$ cat config.mk
export PLATFORM = ihp-sg13g2
export DESIGN_NAME = mem_stage
export DESIGN_NICKNAME = d
export VERILOG_FILES = /design/src/rtl/mem_stage.sv
export SDC_FILE = /design/constraint.sdc
export NUM_CORES = 1
export LEC_CHECK = 0
export ABC_AREA = 1
export BUFFER_PORTS_ARGS = -buffer_cell sg13g2_buf_2
export CAP_MARGIN = 20
export CORE_ASPECT_RATIO = 0.9
export CORE_MARGIN = 25
export CORE_UTILIZATION = 45
export CTS_BUF_LIST = sg13g2_buf_2
export CTS_CLUSTER_DIAMETER = 30
export DETAILED_ROUTE_END_ITERATION = 8
export PLACE_DENSITY = 0.71
export SYNTH_ARGS = -nofsm -noshare
export SYNTH_HDL_FRONTEND = slang
export SYNTH_SLANG_ARGS = --single-unit
$ cat constraint.sdc
create_clock -name clk -period 1.2 [get_ports clk]
set_input_delay 0.06 -clock clk [delete_from_list [all_inputs] [get_ports clk]]
set_output_delay 0.06 -clock clk [all_outputs]
set_load 0.02 [all_outputs]
$ cat src/rtl/mem_stage.sv
// mem_stage: memory-access stage between EXE/MEM and MEM/WB.
// Issues loads/stores on a req/ack bus with variable latency, stalls upstream
// while an access is outstanding, and aborts on a wait-timeout (sticky mem_err).
// Optional build macro MEM_ALIGN_CHECK_EN: misaligned accesses are rejected
// with a one-cycle misalign_err pulse instead of having their low bits cleared.
module mem_stage #(
    parameter int WORD_LEN       = 32,
    parameter int REG_ADDR_LEN   = 4,
    parameter int TIMEOUT_CYCLES = 255
) (
    input  logic                    clk,
    input  logic                    rst,
    input  logic                    wb_en_in,
    input  logic                    mem_r_en_in,
    input  logic                    mem_w_en_in,
    input  logic [WORD_LEN-1:0]     pc_in,
    input  logic [WORD_LEN-1:0]     alu_res_in,
    input  logic [WORD_LEN-1:0]     st_val_in,
    input  logic [REG_ADDR_LEN-1:0] dest_in,
    output logic                    mem_req,
    output logic                    mem_we,
    output logic [WORD_LEN-1:0]     mem_addr,
    output logic [WORD_LEN-1:0]     mem_wdata,
    input  logic                    mem_ack,
    input  logic [WORD_LEN-1:0]     mem_rdata,
    output logic                    stall,
    output logic                    valid_out,
    output logic                    wb_en_out,
    output logic                    mem_r_en_out,
    output logic [WORD_LEN-1:0]     pc_out,
    output logic [WORD_LEN-1:0]     alu_res_out,
    output logic [WORD_LEN-1:0]     mem_data_out,
    output logic [REG_ADDR_LEN-1:0] dest_out,
    output logic                    mem_err,
    output logic                    misalign_err
);

    localparam logic [0:0] S_IDLE = 1'b0;
    localparam logic [0:0] S_WAIT = 1'b1;
    // Counter value seen in the last permitted WAIT cycle.
    localparam logic [7:0] TO_LAST = 8'(TIMEOUT_CYCLES - 1);

    logic [0:0]              r_state;
    logic [7:0]              r_cnt;

    logic                    r_mem_req;
    logic                    r_mem_we;
    logic [WORD_LEN-1:0]     r_mem_addr;
    logic [WORD_LEN-1:0]     r_mem_wdata;

    logic                    r_valid;
    logic                    r_wb_en;
    logic                    r_mem_r_en;
    logic [WORD_LEN-1:0]     r_pc;
    logic [WORD_LEN-1:0]     r_alu;
    logic [WORD_LEN-1:0]     r_data;
    logic [REG_ADDR_LEN-1:0] r_dest;
    logic                    r_mem_err;
    logic                    r_misalign;

    // Instruction held while its access is in flight.
    logic                    r_l_wb_en;
    logic                    r_l_load;
    logic [WORD_LEN-1:0]     r_l_pc;
    logic [WORD_LEN-1:0]     r_l_alu;
    logic [REG_ADDR_LEN-1:0] r_l_dest;

    logic w_access;
    logic w_is_load;
    logic w_misalign;
    logic w_start;
    logic w_timeout;

    // Load + store together is a store.
    assign w_access  = mem_r_en_in | mem_w_en_in;
    assign w_is_load = mem_r_en_in & ~mem_w_en_in;

`ifdef MEM_ALIGN_CHECK_EN
    assign w_misalign = w_access & (alu_res_in[1:0] != 2'b00);
`else
    assign w_misalign = 1'b0;
`endif

    assign w_start   = (r_state == S_IDLE) & w_access & ~w_misalign;
    assign w_timeout = (r_state == S_WAIT) & ~mem_ack & (r_cnt == TO_LAST);

    // Stall is also released on the abort cycle so the aborted instruction
    // leaves EXE/MEM rather than being presented again and re-issued.
    assign stall = w_start | ((r_state == S_WAIT) & ~mem_ack & ~w_timeout);

    assign mem_req      = r_mem_req;
    assign mem_we       = r_mem_we;
    assign mem_addr     = r_mem_addr;
    assign mem_wdata    = r_mem_wdata;
    assign valid_out    = r_valid;
    assign wb_en_out    = r_wb_en;
    assign mem_r_en_out = r_mem_r_en;
    assign pc_out       = r_pc;
    assign alu_res_out  = r_alu;
    assign mem_data_out = r_data;
    assign dest_out     = r_dest;
    assign mem_err      = r_mem_err;
    assign misalign_err = r_misalign;

    // FSM, bus request and MEM/WB output bundle.
    always_ff @(posedge clk) begin
        if (rst) begin
            r_state     <= S_IDLE;
            r_cnt       <= '0;
            r_mem_req   <= 1'b0;
            r_mem_we    <= 1'b0;
            r_mem_addr  <= '0;
            r_mem_wdata <= '0;
            r_valid     <= 1'b0;
            r_wb_en     <= 1'b0;
            r_mem_r_en  <= 1'b0;
            r_pc        <= '0;
            r_alu       <= '0;
            r_data      <= '0;
            r_dest      <= '0;
            r_mem_err   <= 1'b0;
            r_misalign  <= 1'b0;
            r_l_wb_en   <= 1'b0;
            r_l_load    <= 1'b0;
            r_l_pc      <= '0;
            r_l_alu     <= '0;
            r_l_dest    <= '0;
        end else begin
            r_misalign <= 1'b0;
            case (r_state)
                S_IDLE: begin
                    if (w_start) begin
                        r_mem_req   <= 1'b1;
                        r_mem_we    <= mem_w_en_in;
                        r_mem_addr  <= {alu_res_in[WORD_LEN-1:2], 2'b00};
                        r_mem_wdata <= st_val_in;
                        r_l_wb_en   <= wb_en_in;
                        r_l_load    <= w_is_load;
                        r_l_pc      <= pc_in;
                        r_l_alu     <= alu_res_in;
                        r_l_dest    <= dest_in;
                        // Bubble to MEM/WB while the access is outstanding.
                        r_valid     <= 1'b0;
                        r_wb_en     <= 1'b0;
                        r_mem_r_en  <= 1'b0;
                        r_pc        <= '0;
                        r_alu       <= '0;
                        r_data      <= '0;
                        r_dest      <= '0;
                        r_cnt       <= '0;
                        r_state     <= S_WAIT;
                    end else begin
                        r_valid    <= 1'b1;
                        r_wb_en    <= wb_en_in & ~w_misalign;
                        r_mem_r_en <= w_is_load;
                        r_pc       <= pc_in;
                        r_alu      <= alu_res_in;
                        r_data     <= '0;
                        r_dest     <= dest_in;
                        r_misalign <= w_misalign;
                    end
                end
                S_WAIT: begin
                    if (mem_ack) begin
                        r_mem_req  <= 1'b0;
                        r_valid    <= 1'b1;
                        r_wb_en    <= r_l_wb_en;
                        r_mem_r_en <= r_l_load;
                        r_pc       <= r_l_pc;
                        r_alu      <= r_l_alu;
                        r_data     <= r_l_load ? mem_rdata : '0;
                        r_dest     <= r_l_dest;
                        r_cnt      <= '0;
                        r_state    <= S_IDLE;
                    end else if (w_timeout) begin
                        // Abort: complete the instruction without writeback.
                        r_mem_req  <= 1'b0;
                        r_mem_err  <= 1'b1;
                        r_valid    <= 1'b1;
                        r_wb_en    <= 1'b0;
                        r_mem_r_en <= r_l_load;
                        r_pc       <= r_l_pc;
                        r_alu      <= r_l_alu;
                        r_data     <= '0;
                        r_dest     <= r_l_dest;
                        r_cnt      <= '0;
                        r_state    <= S_IDLE;
                    end else begin
                        r_cnt <= r_cnt + 8'd1;
                    end
                end
                default: r_state <= S_IDLE;
            endcase
        end
    end

endmodule

==> results of run 1 <==
-- registers in the layout, indices dropped and copies added, names as in the netlist, 4 cells and up --
| register | flops |
|---|---|
| alu_res_out | 32 |
| r_l_pc | 32 |
| dest_out | 4 |
| pc_out | 32 |
| mem_data_out | 32 |
| r_l_alu | 32 |
| r_cnt | 8 |
| mem_wdata | 32 |
| r_l_dest | 4 |
-- how the worst min path moves through the flow --
stage | from | to | cells past startpoint
after floorplan | mem_w_en_in | r_l_load | 1
after global placement | mem_rdata[22] | mem_data_out[22] | 3
after detailed placement | mem_rdata[18] | mem_data_out[18] | 3
after CTS | mem_r_en_in | mem_req | 6
after global routing | mem_r_en_in | pc_out[2] | 7
final | mem_r_en_in | pc_out[2] | 7
-- power by group through the flow --
| stage | Sequential (mW) | Combinational [mW] | Clock, mW |
|---|---|---|---|
| floorplan | 10.8 | 0.941 | 0 |
| finish | 10.5 | 2.48 | 3.97 |
| CTS | 10.5 | 2.19 | 3.94 |
| global placement | 10.6 | 1.81 | 0 |
| global route | 10.6 | 2.70 | 4.38 |
| detailed placement | 10.7 | 1.84 | 0 |
-- final cells by class --
type	count	area [µm²]
fillers	1822	12000
flip-flops and latches	217	10600
repair buffers	646	7740
multi-input cells	704	6410
tie cells	220	1600
clock buffers	97	880
inverters	141	777
clock inverters	40	301
-- layer usage --
metal   GRT usage [%]  vias to the layer above
Metal1              -                     5483
Metal3           16.9                      353
Metal5              0                        -
Metal2           25.9                     4945
Metal4          0.339                        0
-- cells by family (layout without fill, tap and decap cells) --
family	count (synthesis)	in the layout
and+or+nand+nor	388	388
AOI/OAI and AO/OA	313	313
buffers and inverters	264	924
DFF	217	217
xor gates and xnor gates	3	3
other	2	220
-- synthesized netlist by cell type --
| library cell | number | area [µm²] |
|---|---|---|
| sg13g2_a21oi_1 | 141 | 1280 |
| sg13g2_a221oi_1 | 1 | 14.5 |
| sg13g2_a22oi_1 | 69 | 749 |
| sg13g2_buf_1 | 96 | 697 |
| sg13g2_buf_16 | 1 | 45.4 |
| sg13g2_buf_2 | 12 | 109 |
| sg13g2_buf_4 | 7 | 102 |
| sg13g2_buf_8 | 7 | 165 |
| sg13g2_dfrbpq_1 | 217 | 10600 |
| sg13g2_inv_1 | 139 | 757 |
| sg13g2_inv_2 | 2 | 14.5 |
| sg13g2_nand2_1 | 185 | 1340 |
| sg13g2_nand2_2 | 6 | 65.3 |
| sg13g2_nand2b_1 | 2 | 18.1 |
| sg13g2_nand3_1 | 68 | 617 |
| sg13g2_nand4_1 | 1 | 10.9 |
| sg13g2_nor2_1 | 92 | 668 |
| sg13g2_nor2_2 | 2 | 21.8 |
| sg13g2_nor2b_1 | 31 | 281 |
| sg13g2_nor3_1 | 1 | 9.07 |
| sg13g2_o21ai_1 | 102 | 925 |
| sg13g2_tiehi | 1 | 7.26 |
| sg13g2_tielo | 1 | 7.26 |
| sg13g2_xnor2_1 | 1 | 14.5 |
| sg13g2_xor2_1 | 2 | 29.0 |
-- per-stage QoR --
stage / TNS, ns / instance area [µm²] / setup WS (ns) / hold slack, ns / utilization (%)
after global routing: -6.99 / 28300 / -0.355 / 0.0372 / 70.2
final: -1.84 / 28300 / -0.201 / 0.0811 / 70.2
after global placement: -2.46 / 23300 / -0.104 / 0.241 / 57.7
after detailed placement: -2.98 / 23300 / -0.174 / 0.241 / 57.7
after floorplan: 0 / 20200 / 0.170 / 0.151 / -
after CTS: -0.648 / 27200 / -0.174 / 0.0163 / 67.5
-- critical path: cells and delay by family (launching register included) --
| kind | cells | cell delay, ns |
|---|---|---|
| simple gates | 5 | 0.40 |
| buf+inv | 3 | 0.24 |
| flops | 1 | 0.22 |
-- timing repair --
action | 4_1_cts | 5_1_grt
setup buffers | 47 | 15
endpoints found under the hold margin | 208 | 2
resized for setup | 46 | 171
setup endpoints to repair | 60 | 112
hold buffers | 139 | 1
pin swaps | 8 | 18
==> impl_summary.log, run 1 <==
INFO  metric run_status = finished with violations
INFO  metric failed_checks = max-fanout violations, negative setup slack
INFO  metric cts_root_buffer = sg13g2_buf_2
INFO  metric detailedRoute.firstPassIterationCount = 5
INFO  metric timing.critical_path.slowest_stage_cell = sg13g2_dfrbpq_2
INFO  metric combPwrFrac = 14.6%
INFO  metric critical_path.reg2reg.endpoint = pc_out[26]
INFO  metric flow.area_growth_from_synthesis = 52.6%
INFO  metric wl_metal2 = 27300 µm
INFO  metric placement.io_buffers = 306
INFO  metric tritoncts.num_buffers = 85
INFO  metric final_nets = 2153
INFO  metric p_leak = 980 nW
INFO  metric floorplan.die_area = 64100 µm²
INFO  metric cap_violations = 0
INFO  metric critical-path-max-stage-delay = 0.22 ns
INFO  metric setup.worst_path.end_class = output port
INFO  metric starting_density_of_the_core = 46.0%
INFO  metric total_power = 17.0 mW
INFO  metric synthesized_instance_count = 1187
INFO  metric clockBufferDepth = 3
INFO  metric hold_path_class = primary input to flop
INFO  metric grt_usage = 10.6%
INFO  metric tritoncts = done
INFO  metric max_clock_freq = 0.714 GHz
INFO  metric detail_route.wl_per_cell = 25.7 µm
INFO  metric yosysSeqAreaShare = 57.2%
INFO  metric grt_first_pass_wirelength = 77900 µm
INFO  metric synth_xor_xnor_area_share = 0.234%
INFO  metric yosysWarningCount = 1
INFO  metric seq_power_share = 62.0%
INFO  metric placeableCoreArea = 40400 µm²
INFO  metric path_cells = nand2_2, nor2_2, nand3_1, nand2_2, buf_8, buf_16, nand2_2, buf_8
INFO  metric switching_share = 22.0%
INFO  metric clk-insertion-delay-late = 0.49 ns
INFO  metric routed_via_density = 5.22
INFO  metric max_slew_headroom_at_the_worst_pin = 90.8%
INFO  metric placed_cells = 1753
INFO  metric layout_commonest_cell = sg13g2_buf_2
INFO  metric fin_cells = 2065
INFO  metric pwr_density = 599 nW/µm²
INFO  metric drv_fanout = 1
INFO  metric synth.distinct_cells = 25
INFO  metric layout_setup_ws = -0.201 ns
INFO  metric drive_gt1_share = 30.5%
INFO  metric post-route-min-period = 1.40 ns
INFO  metric ios = 310
INFO  metric intPower = 13.2 mW
INFO  metric wl_metal4 = 2200 µm
INFO  metric grt_remaining_overflow = 0
INFO  metric setup.worst_path.class = flop to output port
INFO  metric r2r_setup_slk = -0.07 ns
INFO  metric gp_congestion = 0.614
INFO  metric worst-slew-pin-transition = 0.230 ns
INFO  metric hold_viol_final = 0
INFO  metric detailedPlacementHpwl = 36900 µm
INFO  metric p_clk_share = 23.4%
INFO  metric worst-path-max-fanout = 2
INFO  metric postRouteAntennaNets = 0
INFO  metric synth_simple_gate_area_share = 16.3%
INFO  metric crit_required = 1.14 ns
INFO  metric synth_area_per_cell = 15.7 µm²
INFO  metric setup-violations-final = 50
INFO  metric power_switching = 3.74 mW
INFO  metric worst_setup_path_endpoint = stall
INFO  metric chipHeight = 243 µm
INFO  metric drcViolationCount = 0
INFO  metric rsz_0062_raised_after_global_routing = yes
INFO  metric grt_max_degree = 17
INFO  metric tapCellCount = 0
INFO  metric number_of_global_route_vias_before_repair = 10.8k
INFO  metric cts.clk_slew.worst_paths = 0.06 ns
INFO  metric syn_area = 18600 µm²
INFO  metric worstSetupStartpointType = flop
INFO  metric wl_metal3 = 23600 µm
INFO  metric h-tree-depth = 4
INFO  metric muxShareOfSynthArea = 0%
INFO  metric critPathLaunch = r_cnt[4]
INFO  metric initial_antenna_violation_count = 1
INFO  metric vdd.ir_drop.worst = 11.3 mV
INFO  metric detail_route.wirelength = 53000 µm
INFO  metric regToRegStartpoint = r_cnt[4]
INFO  metric dr_total_vias = 10.8k
INFO  metric highest-signal-layer = Metal4
INFO  metric timing.critical_path.arrival = 1.34 ns
INFO  metric final_worst_path_cycle_share = 117%
INFO  metric reg2regPathDepth = 9
INFO  metric antenna-diode-count = 0
INFO  metric worst_path_most_repeated_cell = sg13g2_nand2_2
INFO  metric max_clock_skew = 0.0326 ns
INFO  metric clkSinkCount = 217
INFO  metric die-width = 264 µm
INFO  metric final-max-slew-violation-count = 0
INFO  metric std_cell_rows = 50
INFO  metric synth_comb_area_leader = simple AND/OR/NAND/NOR gates
INFO  metric ys_ff_latch = 217
INFO  metric initialDrtViolationCount = 728
INFO  metric share_of_the_synthesized_area_in_compound_gates_ao_oa_aoi_oai = 16.0%
INFO  metric most-common-layout-cells = sg13g2_buf_2, sg13g2_tiehi, sg13g2_dfrbpq_1
Power figures use the tool's default switching activity.
==> run 2, diff against run 1 <==
- REMOVE_ABC_BUFFERS: not set -> 1
- SKIP_LAST_GASP: not set -> 1
- clock period: 1.2 -> 1.3 ns (I/O delays scaled with it)
==> run 2 against run 1 <==
The run still ends with max-fanout violations, negative setup slack unresolved; sequential cell count unchanged; clock power decreased by 19%; critical path type unchanged; via count decreased by 4.2%.
==> impl_summary.log, run 2 (synthesis results as in run 1) <==
INFO  metric routed_via_density = 5.12 (-2.0%)
INFO  metric final_area = 26700 µm² (-5.7%)
INFO  metric tritoncts = done
INFO  metric detail_route.wl_per_cell = 24.8 µm (-3.5%)
INFO  metric antenna-diode-count = 0 (unchanged)
INFO  metric final_worst_path_cycle_share = 103%
INFO  metric cts_root_buffer = sg13g2_buf_2
INFO  metric ios = 310 (unchanged)
INFO  metric clockBufferDepth = 3 (unchanged)
INFO  metric p_leak = 1030 nW (+5.6%)
INFO  metric area_of_the_multi_input_gates = 6060 µm² (-5.4%)
INFO  metric cap_violations = 0 (unchanged)
INFO  metric tritoncts.num_buffers = 78 (-8.2%)
INFO  metric run_status = finished with violations
INFO  metric pwr_density = 560 nW/µm² (-6.5%)
INFO  metric setup_total_negative_slack = -0.0628 ns (+1.77 ns)
INFO  metric std_cell_rows = 50 (unchanged)
INFO  metric switching_share = 21.1% (-0.93 points)
INFO  metric rsz_0062_raised_after_global_routing = yes
INFO  metric worst-path-buf-inv = 3 (unchanged)
INFO  metric detail_route.wirelength = 50000 µm (-5.7%)
INFO  metric chipHeight = 243 µm (unchanged)
INFO  metric h-tree-depth = 4 (unchanged)
INFO  metric detailedPlacementHpwl = 36500 µm (-1.1%)
INFO  metric most-common-layout-cells = sg13g2_buf_2, sg13g2_tiehi, sg13g2_dfrbpq_1
INFO  metric max_clock_skew = 0.0271 ns (-0.00548 ns)
INFO  metric worst-path-max-fanout = 3 (+1)
INFO  metric number_of_global_route_vias_before_repair = 10.6k (-2.3%)
INFO  metric starting_density_of_the_core = 46.0% (unchanged)
INFO  metric seq_power_share = 64.8% (+2.8 points)
INFO  metric timing.critical_path.arrival = 1.27 ns (-0.07 ns)
INFO  metric worstHoldPathCells = 7 (unchanged)
INFO  metric setup.worst_path.end_class = output port
INFO  metric final_nets = 2119 (-1.6%)
INFO  metric worst-slew-pin-transition = 0.214 ns (-0.0163 ns)
INFO  metric placeableCoreArea = 40400 µm² (unchanged)
INFO  metric layout_setup_ws = -0.0356 ns (+0.166 ns)
INFO  metric combPwrFrac = 13.8% (-0.8 points)
INFO  metric initial_antenna_violation_count = 0 (-1)
INFO  metric fill_cells = 1971 (+8.2%)
INFO  metric setup-violations-final = 2 (-96%)
INFO  metric p_clk_share = 21.4% (-2.0 points)
INFO  metric failed_checks = max-fanout violations, negative setup slack
INFO  metric drv_fanout = 1 (unchanged)
INFO  metric tapCellCount = 0 (unchanged)
INFO  metric grt_remaining_overflow = 0 (unchanged)
INFO  metric path_cells = buf_8, nand2_2, nor2_2, nand3_1, nand2_2, buf_8, nand2_2, buf_8
INFO  metric hold_path_class = primary input to flop
INFO  metric max_clock_freq = 0.749 GHz
INFO  metric clk-insertion-delay-late = 0.46 ns (-0.03 ns)
INFO  metric detailed_place.area = 23300 µm² (about the same)
INFO  metric cts.clk_slew.worst_paths = 0.07 ns (about the same)
INFO  metric gp_congestion = 0.612 (-0.29%)
INFO  metric post-route-min-period = 1.34 ns
INFO  metric setup.worst_path.class = flop to output port
INFO  metric cpLargestDelayFamily = simple AND/OR/NAND/NOR gates
INFO  metric crit_required = 1.24 ns (+0.10 ns)
INFO  metric max_slew_headroom_at_the_worst_pin = 91.5% (+0.65 points)
INFO  metric drive_gt1_share = 23.7% (-6.7 points)
INFO  metric detailedRoute.firstPassIterationCount = 4 (-1)
INFO  metric hold_viol_final = 0 (unchanged)
INFO  metric intPower = 11.8 mW (-11%)
INFO  metric path_depth = 8 (unchanged)
INFO  metric grt_first_pass_wirelength = 75500 µm (-3.1%)
INFO  metric floorplan.die_area = 64100 µm² (unchanged)
INFO  metric die-width = 264 µm (unchanged)
INFO  metric dr_total_vias = 10.3k (-4.2%)
INFO  metric critical-path-max-stage-delay = 0.22 ns (about the same)
INFO  metric power_switching = 3.16 mW (-15%)
INFO  metric placement.io_buffers = 306 (unchanged)
INFO  metric layout_commonest_cell = sg13g2_buf_2
INFO  metric reg2regPathDepth = 14 (+5)
INFO  metric clkSinkCount = 217 (unchanged)
INFO  metric flow.area_growth_from_synthesis = 43.9%
INFO  metric vdd.ir_drop.worst = 7.87 mV (-30%)
INFO  metric postRouteAntennaNets = 0 (unchanged)
INFO  metric timing.critical_path.slowest_stage_cell = sg13g2_dfrbpq_2
INFO  metric grt_usage = 10.1% (-0.44 points)
INFO  metric total_power = 15.0 mW (-12%)
INFO  metric grt_max_degree = 17 (unchanged)
INFO  metric final-max-slew-violation-count = 0 (unchanged)
INFO  metric initialDrtViolationCount = 668 (-8.2%)
INFO  metric register_area = 10600 µm² (about the same)
INFO  metric drcViolationCount = 0 (unchanged)
INFO  metric worstSetupStartpointType = flop
run 2: repair_timing:
| item | in CTS | in global routing |
|---|---|---|
| resized for setup | 12 | 19 |
| hold buffers | 140 | 0 |
| hold endpoints to repair | 211 | 0 |
| setup buffers | 14 | 2 |
| pin swaps | 1 | 1 |
| endpoints found under the setup margin | 1 | 73 |
run 2: layout make-up:
class / count / area share (%)
multi-input cells: 704 / 22.7
repair buffers: 619 / 25.0
clock buffers: 81 / 2.75
tie cells: 220 / 5.97
clock inverters: 36 / 0.984
flip-flops and latches: 217 / 39.8
inverters: 141 / 2.90
run 2: per-layer routing:
layer / part of all wire [%] / wire length [µm] / GRT usage [%]
Metal3: 46 / 23100 / 16.8
Metal4: 2.8 / 1410 / 0.156
Metal2: 51 / 25500 / 24.2
Metal5: 0 / 0 / 0
run 2: worst paths after layout:
kind,startpoint,slack [ns],end
setup / recovery,r_state,-0.04,stall
hold / removal,mem_ack,0.09,mem_data_out[10]
setup reg to reg,r_state,-0.03,valid_out
hold reg to reg,r_l_pc[31],0.29,r_l_pc[31]
run 2: worst min-delay path, cell delays in order:
cell and delay [ns]:
sg13g2_buf_2 0.07, sg13g2_inv_2 0.03, sg13g2_nand2_2 0.04, sg13g2_inv_1 0.09, sg13g2_buf_1 0.12, sg13g2_nand3_1 0.05, sg13g2_a21oi_1 0.06
run 2: power groups by stage:
stage	combinational (mW)	sequential, mW	clock [mW]
6_report	2.07	9.71	3.21
2_1_floorplan	0.759	10.0	0
3_3_place_gp	1.68	9.83	0
5_1_grt	2.26	9.73	3.59
4_1_cts	2.01	9.71	3.23
3_5_place_dp	1.71	9.84	0
run 2: metrics by stage:
step | cells | hold WS [ns] | utilization, % | setup WS, ns
3_3_place_gp | 1751 | 0.234 | 57.6 | 0.141
3_5_place_dp | 1751 | 0.241 | 57.6 | 0.112
4_1_cts | 2021 | 0.0434 | 66.1 | -0.0517
6_report | 2018 | 0.0912 | 66.2 | -0.0356
2_1_floorplan | 1282 | 0.118 | - | -2.72
5_1_grt | 2018 | 0.0403 | 66.2 | -0.175
==> run 3, diff against run 2 <==
- GPL_ROUTABILITY_DRIVEN: not set -> 0
- RECOVER_POWER: not set -> 100
==> run 3 against run 2 <==
The flow still finishes with violations (max-fanout violations, negative setup slack); utilization fell by 1.1 points; final area is 1.6% lower; via count increased by 0.53%; clock skew rose by 0.0046 ns; critical endpoint unchanged; maximum frequency is essentially flat; setup slack barely moved; clock power hardly changed; critical path depth stayed put; highest routed layer unchanged.
==> impl_summary.log, run 3 (synthesis results as in run 1) <==
INFO  metric hold_path_class = primary input to flop
INFO  metric layout_setup_ws = -0.0357 ns (-0.0000791 ns)
INFO  metric std_cell_rows = 50 (unchanged)
INFO  metric most-common-layout-cells = sg13g2_buf_1, sg13g2_buf_2, sg13g2_tiehi
INFO  metric dr_total_vias = 10.4k (+0.53%)
INFO  metric detail_route.wl_per_cell = 24.7 µm (-0.48%)
INFO  metric hold_viol_final = 0 (unchanged)
INFO  metric drcViolationCount = 0 (unchanged)
INFO  metric floorplan.die_area = 64100 µm² (unchanged)
INFO  metric drv_fanout = 1 (unchanged)
INFO  metric cap_violations = 0 (unchanged)
INFO  metric layout_commonest_cell = sg13g2_buf_1
INFO  metric worst-slew-pin-transition = 0.342 ns (+0.128 ns)
INFO  metric grt_remaining_overflow = 0 (unchanged)
INFO  metric setup_total_negative_slack = -0.0622 ns (+0.000562 ns)
INFO  metric worst-path-max-fanout = 3 (unchanged)
INFO  metric initialDrtViolationCount = 629 (-5.8%)
INFO  metric critical-path-max-stage-delay = 0.22 ns (about the same)
INFO  metric timing.critical_path.slowest_stage_cell = sg13g2_dfrbpq_2
INFO  metric worstSetupStartpointType = flop
INFO  metric fill_cells = 2091 (+6.1%)
INFO  metric final_nets = 2119 (unchanged)
INFO  metric detailedPlacementHpwl = 36500 µm (unchanged)
INFO  metric rsz_0062_raised_after_global_routing = yes
INFO  metric fin_cells = 2018 (unchanged)
INFO  metric failed_checks = max-fanout violations, negative setup slack
INFO  metric clk-insertion-delay-late = 0.46 ns (about the same)
INFO  metric postRouteAntennaNets = 0 (unchanged)
INFO  metric placement.io_buffers = 306 (unchanged)
INFO  metric regToRegStartpoint = r_state
INFO  metric antenna-diode-count = 0 (unchanged)
INFO  metric tritoncts = done
INFO  metric setup-violations-final = 2 (unchanged)
INFO  metric setup.worst_path.class = flop to output port
INFO  metric final_worst_path_cycle_share = 103% (about the same)
INFO  metric routed_via_density = 5.15 (+0.53%)
INFO  metric final-max-slew-violation-count = 0 (unchanged)
INFO  metric run_status = finished with violations
INFO  metric grt_max_degree = 17 (unchanged)
INFO  metric initial_antenna_violation_count = 0 (unchanged)
INFO  metric starting_density_of_the_core = 46.0% (unchanged)
INFO  metric h-tree-depth = 4 (unchanged)
INFO  metric vdd.ir_drop.worst = 7.89 mV (+0.25%)
INFO  metric cts_root_buffer = sg13g2_buf_2
INFO  metric grt_usage = 10.1% (unchanged)
INFO  metric chipHeight = 243 µm (unchanged)
INFO  metric tapCellCount = 0 (unchanged)
INFO  metric clkSinkCount = 217 (unchanged)
INFO  metric crit_required = 1.24 ns (about the same)
INFO  metric dp_slack = 0.112 ns (unchanged)
INFO  metric tritoncts.num_buffers = 78 (unchanged)
INFO  metric detail_route.wirelength = 49800 µm (-0.48%)
INFO  metric max_clock_skew = 0.0317 ns (+0.00462 ns)
INFO  metric max_clock_freq = 0.749 GHz (about the same)
INFO  metric placed_cells = 1751 (unchanged)
INFO  metric placeableCoreArea = 40400 µm² (unchanged)
INFO  metric flow.area_growth_from_synthesis = 41.6%
INFO  metric clockBufferDepth = 3 (unchanged)
INFO  metric detailedRoute.firstPassIterationCount = 5 (+1)
INFO  metric critPathLaunch = r_state
INFO  metric path_cells = buf_8, nand2_2, nor2_2, nand3_1, nand2_2, buf_8, nand2_2, buf_8
INFO  metric pwr_density = 566 nW/µm² (+0.95%)
INFO  metric timing.critical_path.arrival = 1.27 ns (about the same)
INFO  metric cts.clk_slew.worst_paths = 0.07 ns (about the same)
INFO  metric post-route-min-period = 1.34 ns (+0.0000791 ns)
INFO  metric ios = 310 (unchanged)
INFO  metric worst_hold_startpoint = mem_ack
INFO  metric max_slew_headroom_at_the_worst_pin = 86.4% (-5.1 points)
INFO  metric setup.worst_path.end_class = output port
INFO  metric die-width = 264 µm (unchanged)
INFO  metric grt_first_pass_wirelength = 75500 µm (unchanged)
INFO  metric p_leak = 1030 nW (-0.46%)
INFO  metric drive_gt1_share = 14.4% (-9.4 points)
INFO  metric number_of_global_route_vias_before_repair = 10.6k (unchanged)
-- run 3: per-layer routing --
| metal | GRT usage (%) | vias up | wire length [µm] |
|---|---|---|---|
| Metal1 | - | 5397 | - |
| Metal2 | 24.2 | 4712 | 25100 |
| Metal3 | 16.8 | 276 | 23100 |
| Metal4 | 0.156 | 0 | 1610 |
| Metal5 | 0 | - | 0 |
-- run 3: final cells by class --
cell class              instances  area [µm²]  share of cell area [%]
clock inverters                36         263                    1.00
clock buffers                  81         735                    2.79
inverters                     141         775                    2.94
multi-input cells             704        6060                    23.0
tie cells                     220        1600                    6.07
repair buffers                619        6250                    23.8
flip-flops and latches        217       10600                    40.4
-- run 3: metrics by stage --
stage                     utilization, %  total power, mW  instance area [µm²]  hold WS [ns]
after floorplan                        -             10.8                19000         0.118
after global placement              57.6             11.5                23300         0.234
after detailed placement            57.6             11.6                23300         0.241
after CTS                           66.1             14.9                26700        0.0434
after global routing                65.2             15.5                26300        0.0403
final                               65.2             14.9                26300        0.0823
-- run 3: where the power goes --
group | internal [mW] | switching (mW)
sequential | 9.54 | 0.171
clock | 1.37 | 1.85
combinational | 0.836 | 1.14
total | 11.7 | 3.15
-- run 3: worst paths after layout --
| path | end | slack (ns) | cells past startpoint |
|---|---|---|---|
| worst min-delay path | mem_data_out[10] | 0.08 | 7 |
| worst min register to register | r_l_pc[20] | 0.29 | 2 |
| worst max-delay path | stall | -0.04 | 8 |
| worst max register to register | valid_out | -0.03 | 14 |
-- run 3: timing repair --
item	in CTS	in global routing
endpoints found under the hold margin	211	0
setup buffers	14	2
endpoints found under the setup margin	1	73
gates cloned	0	0
hold buffers	140	0
pin swaps	1	1
gates resized for setup	12	19
-- run 3: critical path, delay by kind of cell, from the launching register on --
family / cells / cell delay, ns
buffers and inverters: 3 / 0.26
flip-flops: 1 / 0.22
AND/OR/NAND/NOR: 5 / 0.35
